$ cat config.mk
export PLATFORM = asap7
export DESIGN_NAME = if_fetch_stage
export DESIGN_NICKNAME = d
export VERILOG_FILES = /design/src/rtl/asip_pkg.sv /design/src/rtl/mux2.sv /design/src/rtl/pc_register.sv /design/src/rtl/if_fetch_stage.sv
export SDC_FILE = /design/constraint.sdc
export NUM_CORES = 1
export LEC_CHECK = 0
export BUFFER_PORTS_ARGS = -buffer_cell BUFx2_ASAP7_75t_R
export CORE_MARGIN = 2
export CORE_UTILIZATION = 35
export CORNER = WC
export CTS_CLUSTER_DIAMETER = 30
export CTS_CLUSTER_SIZE = 30
export DETAILED_ROUTE_END_ITERATION = 12
export HOLD_SLACK_MARGIN = 2.0
export PLACE_DENSITY_LB_ADDON = 0.25
export SETUP_SLACK_MARGIN = 20.0
export SLEW_MARGIN = 20
export SYNTH_ARGS = -nofsm -noshare
export SYNTH_HDL_FRONTEND = slang
export SYNTH_SLANG_ARGS = --single-unit
$ cat constraint.sdc
# times in ps, capacitances in fF
create_clock -name clk -period 900 [get_ports clk]
set_input_delay 135 -clock clk [delete_from_list [all_inputs] [get_ports clk]]
set_output_delay 135 -clock clk [all_outputs]
set_load 10 [all_outputs]
$ cat src/rtl/asip_pkg.sv
// Shared ASIP datapath constants and the next-PC select encoding.
package asip_pkg;

   localparam int XLEN        = 32;
   localparam int INSTR_BYTES = 4;
   localparam logic [XLEN-1:0] RESET_VECTOR = '0;

   typedef enum logic {
      PC_SEL_SEQ = 1'b0,
      PC_SEL_JMP = 1'b1
   } pc_sel_t;

endpackage

$ cat src/rtl/mux2.sv
// Generic 2:1 mux: o_y = i_sel ? i_b : i_a.
module mux2 #(
   parameter int WIDTH = 32
) (
   input  logic             i_sel,
   input  logic [WIDTH-1:0] i_a,
   input  logic [WIDTH-1:0] i_b,
   output logic [WIDTH-1:0] o_y
);

   assign o_y = i_sel ? i_b : i_a;

endmodule

$ cat src/rtl/pc_register.sv
// WIDTH-bit register with asynchronous active-low reset to RESET_PC.
module pc_register #(
   parameter int               WIDTH    = 32,
   parameter logic [WIDTH-1:0] RESET_PC = '0
) (
   input  logic             i_clk,
   input  logic             i_rst_n,
   input  logic [WIDTH-1:0] i_d,
   output logic [WIDTH-1:0] o_q
);

   logic [WIDTH-1:0] r_q;

   always_ff @(posedge i_clk or negedge i_rst_n) begin
      if (!i_rst_n) r_q <= RESET_PC;
      else          r_q <= i_d;
   end

   assign o_q = r_q;

endmodule

$ cat src/rtl/if_fetch_stage.sv
// Instruction-fetch stage: owns the PC, advancing by one word or loading a jump target.
module if_fetch_stage
   import asip_pkg::*;
#(
   parameter int               WIDTH    = XLEN,
   parameter logic [WIDTH-1:0] RESET_PC = WIDTH'(RESET_VECTOR),
   parameter int               PC_INC   = INSTR_BYTES
) (
   input  logic             clk,
   input  logic             reset,
   input  logic [WIDTH-1:0] jmp_pc,
   input  logic             pc_selector,
   output logic [WIDTH-1:0] pc
);

   pc_sel_t          w_sel;
   logic [WIDTH-1:0] w_pc_seq;
   logic [WIDTH-1:0] w_pc_next;

   assign w_sel = pc_sel_t'(pc_selector);

   // Unsigned, wraps modulo 2^WIDTH with no overflow indication.
   assign w_pc_seq = pc + WIDTH'(PC_INC);

   mux2 #(.WIDTH(WIDTH)) u_next_pc_mux (
      .i_sel (w_sel == PC_SEL_JMP),
      .i_a   (w_pc_seq),
      .i_b   (jmp_pc),
      .o_y   (w_pc_next)
   );

   pc_register #(.WIDTH(WIDTH), .RESET_PC(RESET_PC)) u_pc_reg (
      .i_clk   (clk),
      .i_rst_n (reset),
      .i_d     (w_pc_next),
      .o_q     (pc)
   );

endmodule

==> results of run 1 <==
==> path summary, 6_finish.rpt <==
check | cells after the start | to | slack, ps | startpoint
setup / recovery | 4 | u_pc_reg.o_q[25]$_DFF_PN0_ | 388 | u_pc_reg.o_q[2]$_DFF_PN0_
hold / removal | 3 | u_pc_reg.o_q[22]$_DFF_PN0_ | 75 | jmp_pc[22]
min in group asynchronous | 1 | u_pc_reg.o_q[6]$_DFF_PN0_ | 89 | reset
hold reg to reg | 2 | u_pc_reg.o_q[0]$_DFFE_PN0P_ | 101 | u_pc_reg.o_q[0]$_DFFE_PN0P_
setup reg to reg | 4 | u_pc_reg.o_q[25]$_DFF_PN0_ | 388 | u_pc_reg.o_q[2]$_DFF_PN0_
max in group asynchronous | 1 | u_pc_reg.o_q[26]$_DFF_PN0_ | 756 | reset
==> kinds of logic after synthesis <==
| kind of cell | after synthesis | synth area share |
|---|---|---|
| other | 1 | 0.00144 |
| flip-flops | 32 | 0.399 |
| buffers and inverters | 45 | 0.0801 |
| XOR/XNOR | 6 | 0.0321 |
| AO/OA/AOI/OAI | 62 | 0.274 |
| AND/OR/NAND/NOR | 65 | 0.213 |
==> cell type report <==
class / instances / area, sq um
fillers: 494 / 43.9
multi-input cells: 133 / 15.8
flip-flops and latches: 32 / 12.1
repair buffers: 67 / 4.88
well taps: 66 / 1.92
inverters: 35 / 1.55
tie cells: 32 / 1.40
clock buffers: 7 / 0.642
clock inverters: 1 / 0.0729
==> worst register-to-register path: cells and delay by family (launching register included) <==
kind | cells | stage delay (ps)
AO/OA/AOI/OAI | 2 | 97
AND/OR/NAND/NOR | 2 | 258
flip-flops | 1 | 122
==> layout by cell type (no fill, tap or decap), types with 5 or more instances in the layout <==
cell type and instances:
TIEHIx1 32, INVx1 34, BUFx2 73, OA31x2 5, AO22x1 6, DFFASRHQNx1 32
AND2x2 12, AO21x1 19, OR2x2 5, OA21x2 5, OAI21x1 11, OR4x1 20
OR3x1 7
==> metal layers <==
metal | vias to the layer above | part of all wire | GRT usage
M1 | 906 | - | -
M2 | 1268 | 0.39 | 0.105
M3 | 133 | 0.46 | 0.0997
M4 | 43 | 0.094 | 0.0237
M5 | 0 | 0.060 | 0.0204
M6 | 0 | 0 | 0
M7 | - | 0 | 0
==> power by group through the flow <==
stage	sequential, uW	clock, uW	combinational, uW
floorplan	34.4	0	25.4
global placement	35.2	0	32.7
finish	34.5	20.6	32.4
CTS	34.5	21.0	32.9
global route	34.9	22.1	33.9
detailed placement	35.3	0	32.8
==> stage by stage <==
step           instances  instance area, sq um  setup slack, ps  hold slack (ps)
2_1_floorplan        242                  31.7              476             97.6
3_3_place_gp         365                  37.7              366              103
3_5_place_dp         365                  37.7              363              103
4_1_cts              373                  38.4              391             74.5
5_1_grt              373                  38.4              374             71.3
6_report             373                  38.4              388             75.0
==> flow_metrics.py, run 1 <==
metrics = {
    "yosys": {
        "synth_top_area_cell": "DFFASRHQNx1",
        "ys.warnings.count": 1,
        "async_flop_share": 1.00,
        "yosysMostFrequentCell": "INVx1",
        "synth_area_sq_um": 30.4,
        "yosysUniqueCellTypes": 30,
        "synth_common_cells": "INVx1, DFFASRHQNx1, OR4x1, AO21x1, AND2x2",
        "synth_seq_area_share": 0.399,
        "synthFlopType": "DFFASRHQNx1",
        "synth-seq-cells": 32,
        "netlist.area_leader.share": 0.399,
        "synthTopCellsByArea": "DFFASRHQNx1, OR4x1, AO21x1, INVx1, OAI21x1",
        "syn_inst": 211,
        "avgSynthCellArea_sq_um": 0.144,
    },
    "clock_tree": {
        "cts.sinks": 32,
        "cts_tree": "built",
        "cts_resized": 0,
        "cts_setup_buffers": 0,
        "cts-root-buf": "BUFx2",
        "clock_latency_ps": 77,
        "cts_hold_buffers": 0,
        "path_clk_slew_ps": 49,
        "h-tree-depth": 2,
        "clockBufferDepth": 2,
        "cts_inserted_buffers": 5,
    },
    "sta": {
        "fin_crit_ps": 512,
        "worst_pin_slew_ps": 219,
        "post-route-period-util": 0.569,
        "skew_ps": 6.84,
        "hold_viol": 0,
        "finalSetupViolCount": 0,
        "fmax_ghz": 1.95,
        "relSlewSlack": 0.316,
        "final_max_slew_viol_count": 0,
        "rsz0062_at_grt": "false",
        "fin_tns_setup_ps": 0,
    },
    "pwr": {
        "power.internal_uw": 50.4,
        "finalPower_uw": 87.5,
        "switching_share": 0.421,
        "power_frac_clock": 0.235,
        "p_sw_uw": 36.8,
        "p_leak_uw": 0.309,
        "ir_worst_vdd_mv": 0.827,
        "comb_power_share": 0.371,
        "power.density_nw_per_um2": 2280,
        "p_seq_frac": 0.394,
    },
    "critical_path": {
        "cp.required_ps": 942,
        "critPathBufInv": 0,
        "cp_max_fo": 13,
        "setup.worst_path.end_class": "register",
        "start_kind": "register",
        "critical_path.top_delay_family": "simple AND/OR/NAND/NOR gates",
        "cpMaxStageDelayCell": "OR4x1",
        "crit_path_frequent_cell": "OR4x1",
        "path_cells": "OR4x1 -> OR4x1 -> OA211x2 -> AOI211x1",
        "worst-endpoint-arrival_ps": 555,
        "worst-setup-path-type": "register to register",
        "slowest_delay_ps": 134,
    },
    "route": {
        "wl_m2_um": 284,
        "vias": 2350,
        "first_pass_iters": 2,
        "wl_m4_um": 69,
        "drt-total-wl_um": 736,
        "wire_per_inst_um": 1.97,
        "postRouteAntennaNets": 0,
        "m3_length_um": 337,
        "vias_per_cell": 6.30,
        "drc": 0,
        "first_iter_violations": 54,
    },
    "cells_and_area": {
        "largest_reg_flops": 32,
        "layout.nets": 341,
        "utilization": 0.466,
        "syn_to_final_growth_pct": 26.3,
        "n_antenna_cell": 0,
        "layout-drive-gt1-share": 0.388,
    },
    "global_routing": {
        "grt_pass1_vias": 2313,
        "grt_pass1_wl_um": 1170,
        "track_usage": 0.0509,
        "overflow": 0,
        "grt_max_degree": 33,
    },
    "floorplanning": {
        "start_util": 0.369,
        "fp.dieW_um": 13.3,
        "rows": 33,
        "core-area_sq_um": 82.3,
        "io_pins": 67,
        "die_h_um": 13.3,
        "dieArea_sq_um": 177,
    },
    "placed_design": {
        "portBuffers": 66,
        "hpwl_um": 585,
        "place_congestion": 0.559,
    },
    "outcome": {
        "outcome": "finished clean",
    },
    "flow_run": {
        "drv_cap": 0,
    },
    "min_path": {
        "hold_class": "input pin to register",
    },
}
(Power assumes the default switching activity.)
==> run 2, diff against run 1 <==
Clock period 900 ps to 430 ps, I/O delays scaled along.
==> run 2 against run 1 <==
  * Cell count grew 8.3%
  * Fmax grew 26%
  * Final area is 7.1% higher
  * Clock-buffer cell count did not move
  * Largest power group is now combinational cells
  * Hold slack lost 67 ps
  * Routed wire length increased by 5.3%
  * Power grew 110%
  * Register-to-register slack got worse by 360 ps
  * Highest routed layer unchanged
  * Global-route usage is 0.20 points higher
  * Clock skew up 0.16 ps
==> flow_metrics.py, run 2 (synthesized netlist as in run 1, its figures left out) <==
metrics = {
    "outcome": {
        "outcome": "finished clean",
    },
    "cells_and_area": {
        "utilization": 0.499,
        "fin_area_sq_um": 41.1,
        "layout_commonest_cell": "BUFx2",
        "stdcell_count": 404,
        "syn_to_final_growth_pct": 35.2,
        "largest_reg_flops": 32,
        "final_cell_mix": "BUFx2, INVx1, DFFASRHQNx1, TIEHIx1",
        "n_antenna_cell": 0,
        "layout-drive-gt1-share": 0.453,
        "layout.nets": 373,
    },
    "sta": {
        "rsz0062_at_grt": "true",
        "worst_pin_slew_ps": 221,
        "hold_viol": 0,
        "fin_tns_setup_ps": 0,
        "fmax_ghz": 2.46,
        "final_max_slew_viol_count": 0,
        "post-route-period-util": 0.944,
        "relSlewSlack": 0.309,
        "fin_crit_ps": 406,
        "skew_ps": 7.00,
        "finalSetupViolCount": 0,
    },
    "route": {
        "drc": 0,
        "vias": 2491,
        "first_pass_iters": 4,
        "postRouteAntennaNets": 0,
        "wire_per_inst_um": 1.92,
        "drt-total-wl_um": 775,
        "first_iter_violations": 68,
        "vias_per_cell": 6.17,
    },
    "pwr": {
        "p_leak_uw": 0.362,
        "power.density_nw_per_um2": 4530,
        "ir_worst_vdd_mv": 1.20,
        "finalPower_uw": 186,
    },
    "floorplanning": {
        "start_util": 0.369,
        "rows": 33,
        "dieArea_sq_um": 177,
        "fp.dieW_um": 13.3,
        "die_h_um": 13.3,
        "io_pins": 67,
        "core-area_sq_um": 82.3,
    },
    "clock_tree": {
        "cts.sinks": 32,
        "cts_tree": "built",
        "clock_latency_ps": 76,
        "h-tree-depth": 2,
        "cts_inserted_buffers": 5,
        "clockBufferDepth": 2,
        "cts-root-buf": "BUFx2",
        "path_clk_slew_ps": 46,
    },
    "critical_path": {
        "start_kind": "register",
        "cp_max_fo": 4,
        "setup.worst_path.end_class": "register",
        "worst-setup-path-type": "register to register",
        "cp.required_ps": 475,
        "worst-endpoint-arrival_ps": 451,
    },
    "placed_design": {
        "place_congestion": 0.563,
        "dp_cells": 389,
        "hpwl_um": 621,
        "portBuffers": 66,
        "place_area_sq_um": 39.5,
    },
    "flow_run": {
        "drv_cap": 0,
    },
    "global_routing": {
        "track_usage": 0.0529,
        "grt_pass1_wl_um": 1210,
        "overflow": 0,
        "grt_max_degree": 33,
        "grt_pass1_vias": 2360,
    },
    "min_path": {
        "hold_class": "input pin to register",
    },
}
==> run 2: cell count changes in the layout (fill, tap and decap cells not counted), sizes merged <==
cell and delta:
INV -1, BUF +32
==> run 2: layout make-up <==
type	count	area, sq um
Multi-Input combinational cell	133	15.8
Timing Repair Buffer	99	7.63
Tie cell	32	1.40
Sequential cell	32	12.1
Clock buffer	7	0.642
Inverter	35	1.55
Tap cell	66	1.92
Fill cell	477	41.2
==> run 2: worst paths after layout <==
kind	startpoint	end	slack, ps	depth (start not counted)
setup / recovery	u_pc_reg.o_q[23]$_DFF_PN0_	u_pc_reg.o_q[31]$_DFF_PN0_	24	5
hold / removal	jmp_pc[22]	u_pc_reg.o_q[22]$_DFF_PN0_	8	3
setup reg to reg	u_pc_reg.o_q[23]$_DFF_PN0_	u_pc_reg.o_q[31]$_DFF_PN0_	24	5
hold reg to reg	u_pc_reg.o_q[0]$_DFFE_PN0P_	u_pc_reg.o_q[0]$_DFFE_PN0P_	100	2
max in group asynchronous	reset	u_pc_reg.o_q[16]$_DFF_PN0_	354	1
min in group asynchronous	reset	u_pc_reg.o_q[19]$_DFF_PN0_	23	1
==> run 2: metrics by stage <==
step	hold slack, ps	setup slack (ps)
finish	7.64	24.1
floorplan	36.3	9.49
CTS	5.25	22.2
global route	2.42	12.4
global placement	96.6	21.8
detailed placement	96.5	20.3
==> run 2: worst max-delay path, stage by stage (launching register included) <==
cell and delay, ps:
DFFASRHQNx1 104, OR4x1 75, OR5x2 100, BUFx6f 38
OA31x2 37, AOI211x1 21
==> run 2: what timing repair did <==
item,in CTS,in global routing
hold buffers,0,1
setup buffers,3,4
pin swaps,2,5
hold endpoints to repair,0,1
setup endpoints to repair,7,13
gates resized for setup,3,8
==> run 2: routing by layer <==
metal	global-route usage	routed length, um	share of wire
M6	0	0	0
M5	0.0234	50	0.065
M4	0.0284	73	0.094
M2	0.108	304	0.39
M7	0	0	0
M3	0.0999	347	0.45
==> run 2: power breakdown <==
group	total, uW	switching, uW	internal (uW)	leakage (uW)
Sequential	69.2	6.67	62.5	0.0772
Combinational	75.5	48.1	27.1	0.275
Clock	41.3	22.7	18.6	0.00990
Total	186	77.4	108	0.362
==> run 3, diff against run 2 <==
Settings changed: ABC_AREA set to 1.
==> run 3 against run 2 <==
  * Area after synthesis up 11%
  * Non-clock buffer count down 18
  * Synthesized cell count up 26%
  * First-iteration DRC count down 24%
  * Clock power up 34%
  * Sequential power up 3.0%
  * Clock skew about the same
  * Critical path type unchanged
  * Largest cell class unchanged
  * Highest routed layer unchanged
==> flow_metrics.py, run 3 <==
metrics = {
    "route": {
        "first_iter_violations": 52,
        "m3_length_um": 366,
        "first_pass_iters": 3,
        "drc": 0,
        "wire_per_inst_um": 1.76,
        "vias": 2529,
        "wl_m2_um": 310,
        "wl_m4_um": 61,
        "vias_per_cell": 5.63,
        "postRouteAntennaNets": 0,
        "drt-total-wl_um": 788,
    },
    "flow_run": {
        "drv_cap": 0,
    },
    "yosys": {
        "synth_comb_area_leader": "simple AND/OR/NAND/NOR gates",
        "netlist.area_leader.share": 0.359,
        "synthTopCellsByArea": "DFFASRHQNx1, NOR2x1, NAND2x1, AOI21x1, OAI21x1",
        "synthXorXnorAreaFrac": 0.0393,
        "yosysUniqueCellTypes": 27,
        "synthFlopType": "DFFASRHQNx1",
        "synth_top_area_cell": "DFFASRHQNx1",
        "synth_compound_area_frac": 0.185,
        "synth-simple-area-share": 0.353,
        "synthAdderAreaFrac": 0,
        "synth_common_cells": "NOR2x1, NAND2x1, INVx1, DFFASRHQNx1, AOI21x1",
        "synth_seq_area_share": 0.359,
        "yosysMostFrequentCell": "NOR2x1",
        "synth-seq-cells": 32,
        "synth_area_sq_um": 33.8,
        "async_flop_share": 1.00,
        "avgSynthCellArea_sq_um": 0.127,
        "ys.warnings.count": 1,
        "syn_inst": 265,
    },
    "global_routing": {
        "grt_pass1_wl_um": 1250,
        "grt_max_degree": 33,
        "track_usage": 0.0505,
        "grt_pass1_vias": 2444,
        "overflow": 0,
    },
    "min_path": {
        "hold_class": "input pin to register",
        "worstHoldPathCells": 3,
        "holdCritStartpoint": "jmp_pc[26]",
        "min_to": "u_pc_reg.o_q[26]$_DFF_PN0_",
    },
    "sta": {
        "fmax_ghz": 2.52,
        "fin_hold_ws_ps": 7.39,
        "fin_tns_setup_ps": 0,
        "hold_viol": 0,
        "final_max_slew_viol_count": 0,
        "rsz0062_at_grt": "false",
        "skew_ps": 6.96,
        "finalSetupViolCount": 0,
        "worst_pin_slew_ps": 223,
        "post-route-period-util": 0.922,
        "fin_crit_ps": 397,
        "relSlewSlack": 0.304,
    },
    "critical_path": {
        "setup.worst_path.end_class": "register",
        "cp.required_ps": 479,
        "r2r_cells": 7,
        "start_kind": "register",
        "r2r_setup_slack_ps": 33,
        "rr_startpoint": "u_pc_reg.o_q[3]$_DFF_PN0_",
        "rr_endpoint": "u_pc_reg.o_q[30]$_DFF_PN0_",
        "cp_max_fo": 6,
        "worst-endpoint-arrival_ps": 445,
        "worst-setup-path-type": "register to register",
    },
    "cells_and_area": {
        "n_antenna_cell": 0,
        "layout-drive-gt1-share": 0.340,
        "syn_to_final_growth_pct": 29.4,
        "layout.nets": 413,
        "stdcell_count": 449,
        "fin_area_sq_um": 43.7,
        "layout_commonest_cell": "BUFx2",
        "final_cell_mix": "BUFx2, NOR2x1, NAND2x1",
        "largest_reg_flops": 32,
    },
    "clock_tree": {
        "path_clk_slew_ps": 51,
        "cts-root-buf": "BUFx2",
        "cts_resized": 0,
        "clockBufferDepth": 2,
        "cts.sinks": 32,
        "cts_tree": "built",
        "cts_inserted_buffers": 5,
        "clock_latency_ps": 77,
        "h-tree-depth": 2,
    },
    "placed_design": {
        "hpwl_um": 646,
        "place_area_sq_um": 42.4,
        "dp_cells": 436,
        "place_congestion": 0.554,
        "portBuffers": 66,
    },
    "pwr": {
        "ir_worst_vdd_mv": 1.38,
        "p_leak_uw": 0.374,
        "power.density_nw_per_um2": 4680,
    },
    "floorplanning": {
        "fp.dieW_um": 13.8,
        "io_pins": 67,
        "rows": 35,
        "die_h_um": 13.8,
        "start_util": 0.368,
        "dieArea_sq_um": 191,
        "core-area_sq_um": 91.9,
    },
    "outcome": {
        "outcome": "finished clean",
    },
}
[run 3: cell count changes after synthesis, sizes merged, moves of 6 or more]
| cell | previous run | this run |
|---|---|---|
| OR4 | 21 | 1 |
| OR3 | 7 | 1 |
| AOI21 | 0 | 17 |
| NAND2 | 4 | 46 |
| NOR2 | 3 | 58 |
| XOR2 | 1 | 8 |
[run 3: cell type report]
class                      instances  area, sq um
fill                             522         48.2
multi-input combinational        188         19.5
inverter                          38         1.69
tie                               32         1.40
clock buffer                       8        0.948
sequential                        32         12.1
tap                               70         2.04
timing repair buffer              81         5.99
[run 3: what timing repair did]
action                                 4_1_cts  5_1_grt
setup endpoints to repair                    0        5
endpoints found under the hold margin        1        2
hold buffers                                 1        2
setup buffers                                0        2
[run 3: how the worst max path moves through the flow]
stage,cells after the start,start,slack (ps),to
after floorplan,8,u_pc_reg.o_q[18]$_DFF_PN0_,55,u_pc_reg.o_q[31]$_DFF_PN0_
after global placement,6,u_pc_reg.o_q[2]$_DFF_PN0_,41,u_pc_reg.o_q[26]$_DFF_PN0_
after detailed placement,6,u_pc_reg.o_q[2]$_DFF_PN0_,32,u_pc_reg.o_q[26]$_DFF_PN0_
after CTS,6,u_pc_reg.o_q[2]$_DFF_PN0_,24,u_pc_reg.o_q[26]$_DFF_PN0_
after global routing,6,u_pc_reg.o_q[3]$_DFF_PN0_,21,u_pc_reg.o_q[26]$_DFF_PN0_
final,7,u_pc_reg.o_q[3]$_DFF_PN0_,33,u_pc_reg.o_q[30]$_DFF_PN0_
[run 3: layer usage]
metal,part of all wire,up-vias,GRT usage
M7,0,-,0
M5,0.061,0,0.0219
M3,0.46,128,0.0974
M1,-,1010,-
M4,0.077,42,0.0206
M2,0.39,1349,0.107
M6,0,0,0
[run 3: cells by family (layout without fill, tap and decap cells)]
kind of cell           Yosys count  count (layout)
AO/OA/AOI/OAI                   55              55
other                            1              32
buffers and inverters           44             127
flip-flops                      32              32
XOR/XNOR                         8               8
AND/OR/NAND/NOR                125             125
[run 3: worst max-delay path, cell delays in order, from the launching register on]
cell and delay, ps:
DFFASRHQNx1 125, NOR2x2 40, NAND2x2 31, NOR2x2 47
NAND2x1 47, OAI21x1 33, OAI21x1 24, AOI21x1 19
[run 3: report_power, final]
group | internal [uW] | switching [uW] | total [uW]
Combinational | 25.1 | 52.2 | 77.5
Sequential | 63.2 | 8.10 | 71.3
Clock | 30.6 | 24.9 | 55.5
Total | 119 | 85.1 | 204
[run 3: through the flow]
stage                util  setup slack (ps)  power, uW
floorplan               -              54.8        131
global placement    0.461              40.9        150
detailed placement  0.461              31.8        150
CTS                 0.472              24.0        205
global route        0.476              21.1        212
finish              0.476              33.5        204
